$ cat config.mk
export PLATFORM = ihp-sg13g2
export DESIGN_NAME = spike_rate_decoder
export DESIGN_NICKNAME = d
export VERILOG_FILES = /design/src/rtl/spike_rate_decoder.sv
export SDC_FILE = /design/constraint.sdc
export NUM_CORES = 1
export LEC_CHECK = 0
export ABC_AREA = 1
export BUFFER_PORTS_ARGS = -buffer_cell sg13g2_buf_4
export CORE_ASPECT_RATIO = 0.7
export CORE_UTILIZATION = 50
export CTS_CLUSTER_DIAMETER = 150
export DETAILED_ROUTE_END_ITERATION = 8
export PLACE_DENSITY = 0.8
export SLEW_MARGIN = 40
export SYNTH_ARGS = -nofsm -noshare
export SYNTH_HDL_FRONTEND = slang
export SYNTH_SLANG_ARGS = --single-unit
$ cat constraint.sdc
create_clock -name clk -period 1.57 [get_ports clk]
set_input_delay 0.157 -clock clk [delete_from_list [all_inputs] [get_ports clk]]
set_output_delay 0.157 -clock clk [all_outputs]
set_load 0.05 [all_outputs]
$ cat src/rtl/spike_rate_decoder.sv
// spike_rate_decoder: samples a single-bit spike line, detects rising edges, counts spikes per
// fixed window and measures the inter-spike interval. Window results leave through a
// valid/ready handshake; ISI results are a one-cycle pulse.
// Optional feature macro: SPIKE_DEC_SYNC_EN adds a two-flop input synchronizer for
// asynchronous spike sources (2 extra cycles of edge latency).
module spike_rate_decoder #(
  parameter int unsigned WINDOW_CYCLES = 1000,
  parameter int unsigned CNT_W         = 8,
  parameter int unsigned ISI_W         = 16
) (
  input  logic             clk,
  input  logic             rst_n,
  input  logic             ena,
  input  logic             spike_in,
  output logic [CNT_W-1:0] rate_out,
  output logic             rate_valid,
  input  logic             rate_ready,
  output logic [ISI_W-1:0] isi_out,
  output logic             isi_valid,
  output logic             overrun
);

  localparam int unsigned    WinW    = $clog2(WINDOW_CYCLES);
  localparam logic [WinW-1:0] WinLast = WinW'(WINDOW_CYCLES - 1);
  localparam logic [CNT_W-1:0] CntMax = '1;
  localparam logic [ISI_W-1:0] IsiMax = '1;

  typedef enum logic {StIdle, StRun} state_e;

  state_e           state_q, state_d;
  logic [WinW-1:0]  win_q, win_d;
  logic [CNT_W-1:0] cnt_q, cnt_d, cnt_inc;
  logic [ISI_W-1:0] isi_cnt_q, isi_cnt_d;
  logic             seen_q, seen_d;
  logic [CNT_W-1:0] rate_out_q, rate_out_d;
  logic             rate_valid_q, rate_valid_d;
  logic [ISI_W-1:0] isi_out_q, isi_out_d;
  logic             isi_valid_q, isi_valid_d;
  logic             overrun_q, overrun_d;
  logic             prev_q;
  logic             spike_s;
  logic             rise;

`ifdef SPIKE_DEC_SYNC_EN
  logic sync1_q, sync2_q;

  // Two-flop synchronizer for spike sources not synchronous to clk.
  always_ff @(posedge clk or negedge rst_n) begin
    if (!rst_n) begin
      sync1_q <= 1'b0;
      sync2_q <= 1'b0;
    end else begin
      sync1_q <= spike_in;
      sync2_q <= sync1_q;
    end
  end

  assign spike_s = sync2_q;
`else
  assign spike_s = spike_in;
`endif

  // A level held high for many cycles produces a single rise.
  assign rise = spike_s & ~prev_q;

  // Saturating spike count including the current cycle's rise.
  assign cnt_inc = (rise && (cnt_q != CntMax)) ? cnt_q + 1'b1 : cnt_q;

  // Next-state for FSM, window/ISI counters and result registers.
  always_comb begin
    state_d      = state_q;
    win_d        = win_q;
    cnt_d        = cnt_q;
    isi_cnt_d    = isi_cnt_q;
    seen_d       = seen_q;
    rate_out_d   = rate_out_q;
    rate_valid_d = rate_valid_q & ~rate_ready;
    isi_out_d    = isi_out_q;
    isi_valid_d  = 1'b0;
    overrun_d    = overrun_q;

    if (!ena) begin
      // Partial window is discarded; a pending result stays until accepted.
      state_d   = StIdle;
      win_d     = '0;
      cnt_d     = '0;
      isi_cnt_d = '0;
      seen_d    = 1'b0;
      overrun_d = 1'b0;
    end else if (state_q == StIdle) begin
      state_d = StRun;
    end else begin
      if (win_q == WinLast) begin
        win_d        = '0;
        cnt_d        = '0;
        rate_out_d   = cnt_inc;
        rate_valid_d = 1'b1;
        if (rate_valid_q && !rate_ready) begin
          overrun_d = 1'b1;
        end
      end else begin
        win_d = win_q + 1'b1;
        cnt_d = cnt_inc;
      end

      if (rise) begin
        seen_d    = 1'b1;
        isi_cnt_d = ISI_W'(1);
        // The first rise after entering RUN only arms the interval measurement.
        if (seen_q) begin
          isi_out_d   = isi_cnt_q;
          isi_valid_d = 1'b1;
        end
      end else if (isi_cnt_q != IsiMax) begin
        isi_cnt_d = isi_cnt_q + 1'b1;
      end
    end
  end

  // State and result registers.
  always_ff @(posedge clk or negedge rst_n) begin
    if (!rst_n) begin
      state_q      <= StIdle;
      win_q        <= '0;
      cnt_q        <= '0;
      isi_cnt_q    <= '0;
      seen_q       <= 1'b0;
      rate_out_q   <= '0;
      rate_valid_q <= 1'b0;
      isi_out_q    <= '0;
      isi_valid_q  <= 1'b0;
      overrun_q    <= 1'b0;
      prev_q       <= 1'b0;
    end else begin
      state_q      <= state_d;
      win_q        <= win_d;
      cnt_q        <= cnt_d;
      isi_cnt_q    <= isi_cnt_d;
      seen_q       <= seen_d;
      rate_out_q   <= rate_out_d;
      rate_valid_q <= rate_valid_d;
      isi_out_q    <= isi_out_d;
      isi_valid_q  <= isi_valid_d;
      overrun_q    <= overrun_d;
      prev_q       <= spike_s;
    end
  end

  assign rate_out   = rate_out_q;
  assign rate_valid = rate_valid_q;
  assign isi_out    = isi_out_q;
  assign isi_valid  = isi_valid_q;
  assign overrun    = overrun_q;

endmodule

$ cat ihp-sg13g2_excerpts/config.mk
# From ihp-sg13g2/config.mk (excerpt)
# A value set with ?= is a default, which the design's own settings replace.
export DONT_USE_CELLS += \
sg13g2_lgcp_1 \
sg13g2_sighold \
sg13g2_slgcp_1 \
sg13g2_dfrbp_2
export CORE_MARGIN ?= 17.5
export PLACE_DENSITY ?= 0.65
export MIN_ROUTING_LAYER    ?= Metal2
export MAX_ROUTING_LAYER    ?= Metal5
$ cat ihp-sg13g2_excerpts/tech.lef
# From ihp-sg13g2/lef/sg13g2_tech.lef (excerpt)
LAYER Metal2
  TYPE ROUTING ;
  DIRECTION VERTICAL ;
  PITCH 0.48 ;
  WIDTH 0.20 ;
END Metal2
LAYER Metal3
  TYPE ROUTING ;
  DIRECTION HORIZONTAL ;
  PITCH 0.42 ;
  WIDTH 0.20 ;
END Metal3
LAYER Metal4
  TYPE ROUTING ;
  DIRECTION VERTICAL ;
  PITCH 0.48 ;
  WIDTH 0.20 ;
END Metal4
LAYER Metal5
  TYPE ROUTING ;
  DIRECTION HORIZONTAL ;
  PITCH 0.42 ;
  WIDTH 0.20 ;
END Metal5
# From ihp-sg13g2/lef/sg13g2_stdcell.lef (excerpt)
SITE CoreSite
  CLASS CORE ;
  SIZE 0.48 BY 3.78 ;
END CoreSite
$ cat ihp-sg13g2_excerpts/setRC.tcl
# From ihp-sg13g2/setRC.tcl (excerpt)
# kohm/um and pF/um, for estimates until the routed wires are extracted.
set_layer_rc -layer Metal2 -resistance 2.53519E-03 -capacitance 1.69121E-04
set_layer_rc -layer Metal3 -resistance 1.54329E-03 -capacitance 1.82832E-04
set_layer_rc -layer Metal4 -resistance 6.31424E-04 -capacitance 1.66454E-04
set_layer_rc -layer Metal5 -resistance 6.84051E-04 -capacitance 8.57431E-05
set_wire_rc -signal -resistance 2.07259E-03 -capacitance 1.73072E-04
set_wire_rc -clock -resistance 2.48603E-03 -capacitance 1.44812E-04
$ cat ihp-sg13g2_excerpts/cells.lib
/* Excerpt of the cell library that the flow read, with its values unchanged. Cells: for some kinds
   of gate, the type with the most instances after synthesis (run 1). Some cells of the worst setup
   path after synthesis (run 1) are included. Some of that path's arcs have their delay table, with
   only the index points near the path's slews and loads. Further tables are examples, with their
   first few index points only. Everything else is left out. */
/* ihp-sg13g2/lib/sg13g2_stdcell_typ_1p20V_25C.lib */
library (sg13g2_stdcell_typ_1p20V_25C) {
  delay_model : table_lookup;
  capacitive_load_unit (1,pf);
  leakage_power_unit : "1pW";
  time_unit : "1ns";
  voltage_unit : "1V";
  nom_temperature : 25;
  nom_voltage : 1.2;
  operating_conditions (sg13g2_stdcell_typ_1p20V_25C) {
    process : 1;
    temperature : 25;
    voltage : 1.2;
  }
  power_lut_template (POWER_7x7ds1) {
    variable_1 : input_transition_time;
    variable_2 : total_output_net_capacitance;
  }
  lu_table_template (TIMING_DELAY_7x7ds1) {
    variable_1 : input_net_transition;
    variable_2 : total_output_net_capacitance;
  }
  power_lut_template (passive_POWER_7x1ds1) {
    variable_1 : input_transition_time;
  }
  cell (sg13g2_buf_8) {
    area : 23.5872;
    pin (X) {
      direction : "output";
      function : "A";
      timing () {
        related_pin : "A";
        timing_sense : positive_unate;
        timing_type : combinational;
        cell_rise (TIMING_DELAY_7x7ds1) {
          index_1 ("0.0186, 0.0966, 0.174");
          index_2 ("0.001, 0.1872");
          values ( \
            "0.0558704, 0.128711", \
            "0.0936785, 0.167695", \
            "0.118276, 0.194256" \
          );
        }
      }
    }
    pin (A) {
      direction : "input";
      capacitance : 0.00856578;
      rise_capacitance : 0.00870885;
      fall_capacitance : 0.00842272;
    }
  }
  cell (sg13g2_dfrbpq_1) {
    area : 48.9888;
    cell_leakage_power : 510.516;
    pin (Q) {
      direction : "output";
      function : "IQ";
      timing () {
        related_pin : "CLK";
        timing_sense : non_unate;
        timing_type : rising_edge;
        cell_rise (TIMING_DELAY_7x7ds1) {
          index_1 ("0.0186, 0.0966");
          index_2 ("0.001, 0.0234, 0.039");
          values ( \
            "0.156312, 0.221556, 0.264872", \
            "0.193883, 0.259702, 0.303134" \
          );
        }
      }
    }
    pin (CLK) {
      direction : "input";
      capacitance : 0.00276968;
      rise_capacitance : 0.00296935;
      fall_capacitance : 0.00253673;
      internal_power () {
        rise_power (passive_POWER_7x1ds1) {
          index_1 ("0.0186, 0.0966, 0.174");
          values ( \
            "0.0110468, 0.0106605, 0.0106869" \
          );
        }
      }
    }
    pin (D) {
      direction : "input";
      capacitance : 0.00141962;
      rise_capacitance : 0.00140953;
      fall_capacitance : 0.00142972;
    }
    pin (RESET_B) {
      direction : "input";
      capacitance : 0.00508666;
      rise_capacitance : 0.00509659;
      fall_capacitance : 0.00507838;
    }
    ff (IQ,IQN) {
      clear : "RESET_B'";
      clocked_on : "CLK";
      next_state : "D";
    }
  }
  cell (sg13g2_inv_1) {
    area : 5.4432;
    cell_leakage_power : 63.0032;
    pin (Y) {
      direction : "output";
      function : "!(A)";
    }
    pin (A) {
      direction : "input";
      capacitance : 0.00286745;
      rise_capacitance : 0.0029192;
      fall_capacitance : 0.00281571;
    }
  }
  cell (sg13g2_nand2_1) {
    area : 7.2576;
    cell_leakage_power : 81.2456;
    pin (Y) {
      direction : "output";
      function : "!(A*B)";
    }
    pin (A) {
      direction : "input";
      capacitance : 0.00288593;
      rise_capacitance : 0.00292764;
      fall_capacitance : 0.00284422;
    }
    pin (B) {
      direction : "input";
      capacitance : 0.00297812;
      rise_capacitance : 0.00309603;
      fall_capacitance : 0.0028602;
    }
  }
  cell (sg13g2_nand2_2) {
    area : 10.8864;
    pin (Y) {
      direction : "output";
      function : "!(A*B)";
      timing () {
        related_pin : "A";
        timing_sense : negative_unate;
        timing_type : combinational;
        cell_rise (TIMING_DELAY_7x7ds1) {
          index_1 ("0.0186, 0.0966, 0.174");
          index_2 ("0.001, 0.0468");
          values ( \
            "0.0204448, 0.0866931", \
            "0.0389719, 0.129352", \
            "0.0479238, 0.162963" \
          );
        }
      }
    }
    pin (A) {
      direction : "input";
      capacitance : 0.00559162;
      rise_capacitance : 0.00568422;
      fall_capacitance : 0.00549903;
    }
    pin (B) {
      direction : "input";
      capacitance : 0.00571313;
      rise_capacitance : 0.00595231;
      fall_capacitance : 0.00547395;
    }
  }
  cell (sg13g2_nand4_1) {
    area : 10.8864;
    pin (Y) {
      direction : "output";
      function : "!(A*B*C*D)";
      timing () {
        related_pin : "A";
        timing_sense : negative_unate;
        timing_type : combinational;
        cell_fall (TIMING_DELAY_7x7ds1) {
          index_1 ("0.0186, 0.0966, 0.174");
          index_2 ("0.001, 0.0234");
          values ( \
            "0.0571422, 0.23621", \
            "0.0832838, 0.269501", \
            "0.101703, 0.302745" \
          );
        }
      }
    }
    pin (A) {
      direction : "input";
      capacitance : 0.00287103;
      rise_capacitance : 0.00290247;
      fall_capacitance : 0.00283958;
    }
    pin (B) {
      direction : "input";
      capacitance : 0.00301034;
      rise_capacitance : 0.00310698;
      fall_capacitance : 0.00291369;
    }
    pin (C) {
      direction : "input";
      capacitance : 0.00302907;
      rise_capacitance : 0.00313842;
      fall_capacitance : 0.00291972;
    }
    pin (D) {
      direction : "input";
      capacitance : 0.00299934;
      rise_capacitance : 0.00312127;
      fall_capacitance : 0.00287742;
    }
  }
  cell (sg13g2_nor2_1) {
    area : 7.2576;
    cell_leakage_power : 82.9235;
    pin (Y) {
      direction : "output";
      function : "!(A+B)";
      internal_power () {
        related_pin : "B";
        rise_power (POWER_7x7ds1) {
          index_1 ("0.0186, 0.0966");
          index_2 ("0.001, 0.0234");
          values ( \
            "0.00214703, 0.00254861", \
            "0.00206685, 0.00230515" \
          );
        }
      }
    }
    pin (A) {
      direction : "input";
      capacitance : 0.00304068;
      rise_capacitance : 0.00301218;
      fall_capacitance : 0.00306918;
    }
    pin (B) {
      direction : "input";
      capacitance : 0.00291906;
      rise_capacitance : 0.00299277;
      fall_capacitance : 0.00284534;
    }
  }
  cell (sg13g2_nor3_2) {
    area : 16.3296;
    pin (Y) {
      direction : "output";
      function : "!(A+B+C)";
      timing () {
        related_pin : "C";
        timing_sense : negative_unate;
        timing_type : combinational;
        cell_rise (TIMING_DELAY_7x7ds1) {
          index_1 ("0.0186, 0.0966, 0.174");
          index_2 ("0.001, 0.0468");
          values ( \
            "0.0462979, 0.253526", \
            "0.0695274, 0.282839", \
            "0.0837911, 0.313448" \
          );
        }
      }
    }
    pin (A) {
      direction : "input";
      capacitance : 0.00575969;
      rise_capacitance : 0.00569391;
      fall_capacitance : 0.00582547;
    }
    pin (B) {
      direction : "input";
      capacitance : 0.0057518;
      rise_capacitance : 0.00575015;
      fall_capacitance : 0.00575344;
    }
    pin (C) {
      direction : "input";
      capacitance : 0.00557185;
      rise_capacitance : 0.00574315;
      fall_capacitance : 0.00540054;
    }
  }
}
### Word level (Yosys, flattened, before mapping)

Cells that the tools add are included.

| storage, ports and cells | value |
|---|---|
| flip-flop bits (word level) | 64 |
| logic and storage cells | 60 |

| cells by class | value |
|---|---|
| add/subtract/negate cells | 3 |
| equality and inequality tests | 8 |
| mux-type cells | 26 |
| bitwise logic cells | 4 |
| reductions and logical operators | 8 |

Operators by type and width:

| cell | number |
|---|---|
| two-way mux 16 bit | 4 |
| two-way mux 8 bit | 4 |
| two-way mux 10 bit | 3 |
| adder 16 x 1 -> 16 bit (second input constant) | 1 |
| inequality test 16 bit (second input constant) | 1 |
| two-way mux 1 bit | 15 |
| adder 10 x 1 -> 10 bit (second input constant) | 1 |
| equality test 10 bit (second input constant) | 1 |
| adder 8 x 1 -> 8 bit (second input constant) | 1 |
| inequality test 2 x 1 -> 1 bit (second input constant) | 4 |
| inequality test 8 bit (second input constant) | 1 |
| AND reduction 3 bit | 2 |
| AND reduction 2 bit | 2 |
| AND reduction 4 bit | 1 |
| inequality test 3 x 1 -> 1 bit (second input constant) | 1 |
| AND 1 bit | 2 |
| logical AND 1 bit | 2 |
| NOT 1 bit | 2 |
| logical NOT 1 bit | 1 |

### Depth between registers and ports, before layout

Gate-level depths: netlist (run 1).

| logic depth | value |
|---|---|
| depth in word-level cells | 7 |
| mapped depth | 13 |
| mapped depth without buffers | 13 |

### Worst setup path before layout (run 1)

OpenSTA, ideal clock, no wires.

| timing path | value |
|---|---|
| path type | register to register |
| start | register isi_cnt_q[0] |
| end | register isi_cnt_q[9] |
| library setup time | 0.119 ns |
| arrival time | 1.355 ns |
| data required time | 1.451 ns |
| slack | 0.096 ns |
| cell stages (with the launch flop) | 13 |
| buffers on the path | 2 |
| period minus slack after synthesis | 1.474 ns |
| path through | dfrbpq_1 > nand2_2 > nor3_2 > nand4_1 > nor3_2 > nand4_1 > nor3_2 > nand3_1 > buf_4 > nand2_2 > buf_8 > nand2_2 > nand2_2 |

| between the ends | value |
|---|---|
| longest elaborated chain between the ends | 5 |
| elaborated cells between the ends (all ways) | 8 |
| classes of those cells | add/sub (1); eq/ne (2); mux (4); reduce/logical (1) |

RTL lines:

| item | line | source |
|---|---|---|
| start, declared | 33 | `logic [ISI_W-1:0] isi_cnt_q, isi_cnt_d;` |
| start signal, assigned | 138 | `isi_cnt_q <= isi_cnt_d;` |
| adder 16 x 1 -> 16 bit | 115 | `isi_cnt_d = isi_cnt_q + 1'b1;` |
| two-way mux 16 bit | 114 | `end else if (isi_cnt_q != IsiMax) begin` |
| two-way mux 16 bit | 106 | `if (rise) begin` |
| two-way mux 16 bit | 90 | `end else if (state_q == StIdle) begin` |
| two-way mux 16 bit | 82 | `if (!ena) begin` |

Parallel ways exist; a longest one is shown, timed or not. The select of a mux whose other input is x is not followed.
A chain may end at the register's enable or synchronous reset.

### Worst setup path in the final report (run 1)

| timing path | value |
|---|---|
| start | register isi_cnt_q[0] |
| end | register isi_cnt_q[2] |

The elaborated chain is that of the path after synthesis.

### Cells and area after synthesis (run 1), for the excerpt's cell types

Cells by type:

| cell | number | area of all instances (µm²) |
|---|---|---|
| dfrbpq_1 | 64 | 3135.3 |
| nor2_1 | 53 | 384.7 |
| inv_1 | 39 | 212.3 |
| nand2_1 | 35 | 254.0 |
| nand2_2 | 22 | 239.5 |
| nor3_2 | 3 | 49.0 |
| nand4_1 | 2 | 21.8 |
| buf_8 | 1 | 23.6 |
| other types (16) | 116 | 1197.5 |
| total | 335 | 5517.6 |

### Cell delays on the worst setup path before layout (run 1)

OpenSTA, ideal clock, no wires.

| start of the path | value |
|---|---|
| path type | register to register |
| clock arrival at the launching flip-flop | 0.0000 ns |

Arcs:

| cell | arc | transitions | slew at the input (ns) | output load (pF) | arc delay (ns) | output arrival (ns) |
|---|---|---|---|---|---|---|
| dfrbpq_1 | CLK to Q | rise to rise | 0.0000 | 0.0181 | 0.1970 | 0.1970 |
| nand2_2 | B to Y | rise to fall | 0.0826 | 0.0111 | 0.0774 | 0.2743 |
| nor3_2 | C to Y | fall to rise | 0.0533 | 0.0118 | 0.1061 | 0.3804 |
| nand4_1 | A to Y | rise to fall | 0.1134 | 0.0111 | 0.1724 | 0.5528 |
| nor3_2 | C to Y | fall to rise | 0.1648 | 0.0089 | 0.1214 | 0.6742 |
| nand4_1 | A to Y | rise to fall | 0.1121 | 0.0082 | 0.1482 | 0.8224 |
| nor3_2 | C to Y | fall to rise | 0.1368 | 0.0088 | 0.1145 | 0.9369 |
| nand3_1 | A to Y | rise to fall | 0.1073 | 0.0036 | 0.0887 | 1.0256 |
| buf_4 | A to X | fall to fall | 0.0689 | 0.0195 | 0.0995 | 1.1252 |
| nand2_2 | A to Y | fall to rise | 0.0314 | 0.0234 | 0.0578 | 1.1829 |
| buf_8 | A to X | rise to rise | 0.0685 | 0.0568 | 0.1022 | 1.2851 |
| nand2_2 | A to Y | rise to fall | 0.0432 | 0.0055 | 0.0449 | 1.3300 |
| nand2_2 | A to Y | fall to rise | 0.0355 | 0.0014 | 0.0251 | 1.3551 |

| at the end point | value |
|---|---|
| arrival time | 1.3551 ns |
| data required time | 1.4513 ns |
| slack | 0.0963 ns |

==> out/qor.yml, run 1 <==
postLayoutCoreUtil_pct: 65.0
final.setup_skew_ps: 5.06
drt_iter0_drc: 118
min_path_cells: 3
max_freq_mhz: 669
grt_overflow: 0
wl_per_cell_um: 21.7
antenna_found_initial: 0
post_dp_cell_area_sq_um: 6220
cp_data_arrival_time_ps: 1710
hpwlAfterDp_um: 6940
status: "complete, but fails checks"
ys_warn_count: 1
synth_common_cells: "dfrbpq_1 (64), nor2_1 (53), inv_1 (39)"
post-route-min-period_ps: 1490
core_area_sq_um: 10400
synth_area_leaders: "dfrbpq_1 (57%), nor2_1 (7.0%), nand2_1 (4.6%)"
cap_violations: 0
dr.pass1.iters: 4
netlist_instances: 335
core.rowCount: 22
worstHoldPathType: "in2reg"
post-route-period-util_pct: 95.2
clkTransAtPathRegs_ps: 30
grt_pass1_vias: 2505
nNetsFinal: 430
tightest_slew_ps: 288
htree_levels: 4
ir_drop_mv: 7.16
drt_wl_total_um: 9180
place.port_buffers: 31
initial_core_util_pct: 53.0
die_area_sq_um: 19700
yosys.area.top_type: "dfrbpq_1"
yosysSeqAreaShare_pct: 56.8
multi_input_area_sq_um: 2100
via_per_inst: 5.75
crit_path_end_kind: "register"
failed_checks: "max-fanout violations"
grt.total_usage_pct: 6.64
cts-root-buf: "buf_4"
synth_seq_cells: 64
drive_gt1_share_pct: 22.5
yosysMostFrequentCell: "dfrbpq_1"
hold_viol_final: 0
finalSetupViolCount: 0
startpoint_type: "register"
design_area_sq_um: 6770
ys.flop_type: "dfrbpq_1"
syn_area_per_cell_sq_um: 16.5
route.vias.total: 2432
drcViolationCount: 0
reg2reg_depth: 11
fanout_violations: 1
fp.dieW_um: 161
cp_max_fo: 7
seq_area_sq_um: 3140
place_ws_ps: -28.6
synth_top_area_share_pct: 56.8
cp.required_ps: 1790
gp_congestion: 0.494
syn2layout_area_growth_pct: 22.8
io_pins: 32
cts_sinks: 64
p_per_area_nw_per_um2: 577
die_h_um: 123
grt_start_max_net_pins: 17
diodes: 0
cts_tree: "built"
cts_buffers: 17
p_leak_nw: 275
fin_ws_ps: 75.7
relSlewSlack_pct: 88.5
clkLatencyLatePin_ps: 340
tap_cells: 0
postRouteAntennaNets: 0
syn-num-nets: 340
cts.path.max_buffers: 2
grt_pass1_wl_um: 15100
num-fill-cells: 507
rsz0062_at_grt: "yes"
fin_tns_setup_ps: 0
crit_type: "reg2reg"
ys_types: 24
synth_area_sq_um: 5520
final-max-slew-violation-count: 0
[routing by layer]
metal	share of wire (%)	global-route usage (%)	wire length, um
Metal4	1.8	0	162
Metal5	0	0	0
Metal2	53	16.5	4900
Metal3	45	10.7	4110
[kinds of logic after synthesis]
family	Yosys count	synth area share [%]
AO/OA/AOI/OAI	35	5.79
XOR/XNOR	7	1.84
buffers and inverters	50	5.75
flip-flops	64	56.8
multiplexers	12	3.95
AND/OR/NAND/NOR	167	25.8
[per-stage QoR]
stage	hold WS (ps)	cells	total power [W]
floorplan	189	335	0.00256
global placement	252	397	0.00271
detailed placement	252	397	0.00272
CTS	6.79	420	0.00393
global route	24.9	423	0.00404
finish	51.8	423	0.00391
[worst max-delay path: stages (launching register included)]
cell      delay, ps
dfrbpq_2        190
nand2_2          60
nor3_2           90
nand4_1         160
nor3_2          120
nand4_1         160
nor3_2          110
nand3_1         160
nand2_2         120
buf_8           120
nand2_2          50
nand2_2          30
[flip-flops by register name, summed over array words and instances, names as in the netlist]
name and flops:
win_q 10, isi_valid 1, isi_out 16, rate_valid 1, state_q 1, isi_cnt_q 16
overrun 1, cnt_q 8, seen_q 1, prev_q 1, rate_out 8
[layout make-up]
class	count	share of cell area, %
Clock buffer	17	5.78
Inverter	40	3.29
Multi-Input combinational cell	221	31.1
Sequential cell	64	46.4
Timing Repair Buffer	81	13.5
[timing repair]
action | 4_1_cts | 5_1_grt
pin swaps | 2 | 2
resized for setup | 0 | 18
hold endpoints to repair | 3 | 3
setup buffers | 4 | 4
hold buffers | 2 | 1
endpoints found under the setup margin | 15 | 22
[report_power, final]
part	total, W	switching [W]	internal (W)
combinational	0.000349	0.000221	0.000128
sequential	0.00235	0.0000323	0.00232
clock	0.00121	0.000443	0.000767
[placed cells by master, fill, tap and decap left out, types with 3 or more instances in the layout]
| master | Yosys | layout |
|---|---|---|
| mux2_1 | 12 | 12 |
| dfrbpq_2 | 0 | 3 |
| dfrbpq_1 | 64 | 61 |
| inv_2 | 1 | 3 |
| o21ai_1 | 13 | 13 |
| dlygate4sd3_1 | 0 | 3 |
| buf_4 | 1 | 33 |
| inv_1 | 39 | 37 |
| nor2_1 | 53 | 52 |
| nand2_1 | 35 | 28 |
| buf_8 | 1 | 20 |
| buf_1 | 7 | 41 |
| nand3_1 | 23 | 23 |
| nand2_2 | 22 | 29 |
| nand2b_1 | 3 | 3 |
| nor3_1 | 22 | 21 |
| xnor2_1 | 6 | 6 |
| nor3_2 | 3 | 4 |
| a21oi_1 | 21 | 21 |
[final timing paths]
check,startpoint,endpoint,slack (ps)
max,isi_cnt_q[0]$_DFFE_PN0P_,isi_cnt_q[2]$_DFFE_PN0P_,80
max reg2reg,isi_cnt_q[0]$_DFFE_PN0P_,isi_cnt_q[2]$_DFFE_PN0P_,80
min in group asynchronous,rst_n,win_q[8]$_DFFE_PN0P_,380
max in group asynchronous,rst_n,cnt_q[7]$_DFFE_PN0P_,670
min,rate_ready,rate_valid$_DFF_PN0_,50
min reg2reg,overrun$_DFFE_PN0P_,overrun$_DFFE_PN0P_,300
Note: power is estimated with default switching activity, not from simulation.
==> run 2: changes to the inputs <==
--- a/config.mk
+++ b/config.mk
@@ -5,7 +5,6 @@
 export SDC_FILE = /design/constraint.sdc
 export NUM_CORES = 1
 export LEC_CHECK = 0
-export ABC_AREA = 1
 export BUFFER_PORTS_ARGS = -buffer_cell sg13g2_buf_4
 export CORE_ASPECT_RATIO = 0.7
 export CORE_UTILIZATION = 50
==> run 2 against run 1 <==
The run still ends with max-fanout violations unresolved. Synthesized area fell by 0.39%. Via count fell by 3.5%. Critical path depth is 5 lower. Synthesized cell count shrank 11%. Final area fell by 5.1%. Sequential cell count is the same. Non-clock buffer count shrank 21. Cell count decreased by 14%. Combinational power decreased by 66%. Setup slack better by 110 ps. Global-route usage down 0.10 points. Wire length down 2.4%. Largest power group unchanged. Highest routed layer is now Metal5.
==> out/qor.yml, run 2 <==
ctsResizeCount: 0  # unchanged
hpwlAfterDp_um: 6710  # -3.3%
die_h_um: 123  # -0.14%
final.setup_skew_ps: 11.1  # +6.00 ps
fp.dieW_um: 160  # -0.15%
ys_warn_count: 1  # unchanged
synth_compound_area_share_pct: 11.7  # +5.9 points
synth_area_sq_um: 5500  # -0.39%
drive_gt1_share_pct: 14.6  # -7.9 points
clkLatencyLatePin_ps: 330  # about the same
crit_start: "isi_cnt_q[0]$_DFFE_PN0P_"
drt_wl_total_um: 8960  # -2.4%
endpoint: "isi_cnt_q[13]$_DFFE_PN0P_"
num-fill-cells: 498  # -1.8%
crit_type: "reg2reg"
grt_pass1_vias: 2441  # -2.6%
cp_data_arrival_time_ps: 1600  # -110 ps
drt_iter0_drc: 115  # -2.5%
critPathMaxStageDelay_ps: 250  # +60 ps
status: "complete, but fails checks"
grt.total_usage_pct: 6.54  # -0.10 points
cp.required_ps: 1780  # about the same
ys.flop_type: "dfrbpq_1"
netlist_instances: 298  # -11%
crit_slowest_cell: "dfrbpq_1"
postRouteAntennaNets: 0  # unchanged
wl_per_cell_um: 24.7  # +14%
cts-root-buf: "buf_4"
drcViolationCount: 0  # unchanged
synth_xor_area_share_pct: 3.17  # +1.3 points
synth_area_leaders: "dfrbpq_1 (57%), o21ai_1 (6.1%), mux2_1 (5.3%)"
cts_buffers: 17  # unchanged
cts_sinks: 64  # unchanged
io_pins: 32  # unchanged
failed_checks: "max-fanout violations"
post-route-period-util_pct: 88.3  # -6.9 points
grt_start_max_net_pins: 17  # unchanged
max_freq_mhz: 721  # +7.8%
yosysSeqAreaShare_pct: 57.0  # +0.23 points
muxShareOfSynthArea_pct: 5.28  # +1.3 points
synth_top_area_share_pct: 57.0  # +0.23 points
dp.cells: 344  # -13%
cap_violations: 0  # unchanged
nNetsFinal: 370  # -14%
p_leak_nw: 293  # +6.5%
startpoint_type: "register"
yosysMostFrequentCell: "dfrbpq_1"
r2r_start: "isi_cnt_q[0]$_DFFE_PN0P_"
layout_common_cells: "dfrbpq_1 (64), o21ai_1 (37), buf_4 (32), nand2_1 (28), buf_1 (26)"
tightest_slew_ps: 327  # +38.5 ps
place_ws_ps: 212  # +240 ps
ys_types: 29  # +21%
seq_area_sq_um: 3140  # -0.17%
relSlewSlack_pct: 87.0  # -1.5 points
syn_area_per_cell_sq_um: 18.4  # +12%
route.vias.total: 2346  # -3.5%
die_area_sq_um: 19700  # -0.29%
fin_cells: 363  # -14%
tap_cells: 0  # unchanged
yosys.area.top_type: "dfrbpq_1"
antenna_found_initial: 0  # unchanged
reg2reg_depth: 6  # -5
ir_drop_mv: 7.01  # -2.2%
core.rowCount: 22  # unchanged
dr.pass1.iters: 4  # unchanged
htree_levels: 4  # unchanged
gp_congestion: 0.472  # -4.3%
reg2reg_slack_ps: 180  # +110 ps
fin_tns_setup_ps: 0  # unchanged
cts.path.max_buffers: 2  # unchanged
synth_common_cells: "dfrbpq_1 (64), o21ai_1 (37), nand2_1 (28)"
cts_setup_buffers: 0  # -4
cp_max_fo: 8  # +1
post-route-min-period_ps: 1390  # -108 ps
worst_r2r_endpoint: "isi_cnt_q[13]$_DFFE_PN0P_"
hold_viol_final: 0  # unchanged
cts_tree: "built"
worstHoldPathType: "in2async"
syn2layout_area_growth_pct: 17.0
synth_seq_cells: 64  # unchanged
grt_overflow: 0  # unchanged
rsz0062_at_grt: "no"
path_cells: "nand4_1, nor4_2, buf_1, nand3_1, nor4_1, a21o_1"
fanout_violations: 1  # unchanged
synth_simple_gate_area_share_pct: 19.5  # -6.3 points
syn-num-nets: 303  # -11%
place.port_buffers: 31  # unchanged
clkTransAtPathRegs_ps: 30  # about the same
synth_comb_area_leader: "simple AND/OR/NAND/NOR gates"
core_area_sq_um: 10400  # -0.38%
finalSetupViolCount: 0  # unchanged
initial_core_util_pct: 53.0  # about the same
crit_path_end_kind: "register"
grt_pass1_wl_um: 14800  # -1.8%
fin_ws_ps: 184  # +108 ps
layout_commonest_cell: "dfrbpq_1"
p_per_area_nw_per_um2: 554  # -4.0%
whs_ps: 38.0  # -13.9 ps
final-max-slew-violation-count: 0  # unchanged
diodes: 0  # unchanged
via_per_inst: 6.46  # +12%
multi_input_area_sq_um: 2180  # +3.6%
-- run 2: changes by cell type after synthesis, sizes merged, moves of 5 or more --
cell / previous run / this run
a21o: 0 / 5
and2: 0 / 11
and4: 0 / 5
inv: 40 / 8
nand2: 57 / 29
nand2b: 3 / 9
nand3: 23 / 11
nor2: 53 / 24
nor3: 25 / 7
o21ai: 13 / 37
-- run 2: power breakdown --
part | switching [W] | internal (W)
Combinational | 0.0000748 | 0.0000427
Clock | 0.000440 | 0.000766
Sequential | 0.0000134 | 0.00223
Total | 0.000528 | 0.00304
-- run 2: how the worst min path moves through the flow --
stage | from | end | depth (start not counted)
5_1_grt | rst_n | isi_out[12]$_DFFE_PN0P_ | 1
2_1_floorplan | spike_in | prev_q$_DFF_PN0_ | 0
4_1_cts | rst_n | isi_out[9]$_DFFE_PN0P_ | 1
3_3_place_gp | spike_in | prev_q$_DFF_PN0_ | 1
3_5_place_dp | spike_in | prev_q$_DFF_PN0_ | 1
6_report | rst_n | isi_out[9]$_DFFE_PN0P_ | 1
-- run 2: critical path, delay by kind of cell (launching register included) --
family | cells | cell delay [ps]
AND/OR/NAND/NOR | 4 | 710
flip-flops | 1 | 250
buffers and inverters | 1 | 200
AO/OA/AOI/OAI | 1 | 110
-- run 2: metrics by stage --
step / area [sq um] / power (W) / util (%)
final: 6430 / 0.00356 / 62.0
after global placement: 6010 / 0.00237 / 57.9
after detailed placement: 6010 / 0.00238 / 57.9
after CTS: 6430 / 0.00358 / 62.0
after floorplan: 5500 / 0.00233 / -
after global routing: 6430 / 0.00366 / 62.0
-- run 2: repair_timing --
action                                  CTS  global route
endpoints found under the hold margin     2             0
endpoints found under the setup margin    0             0
hold buffers                              2             0
-- run 2: kinds of logic after synthesis --
logic type | after synthesis
and+or+nand+nor | 118
AOI/OAI and AO/OA | 68
DFF | 64
buffers and inverters | 20
muxes | 16
xor gates and xnor gates | 12
-- run 2: layer usage --
layer | wire length [um] | vias to the layer above | track usage (%)
Metal5 | 2 | - | 0
Metal4 | 139 | 2 | 0
Metal3 | 4380 | 43 | 11.7
Metal2 | 4440 | 1077 | 14.8
Metal1 | - | 1224 | -
-- run 2: area by class of cell --
type / instances / area share, %
clock buffers: 17 / 6.09
inverters: 8 / 0.677
multi-input cells: 214 / 33.9
flip-flops and latches: 64 / 48.7
repair buffers: 60 / 10.6
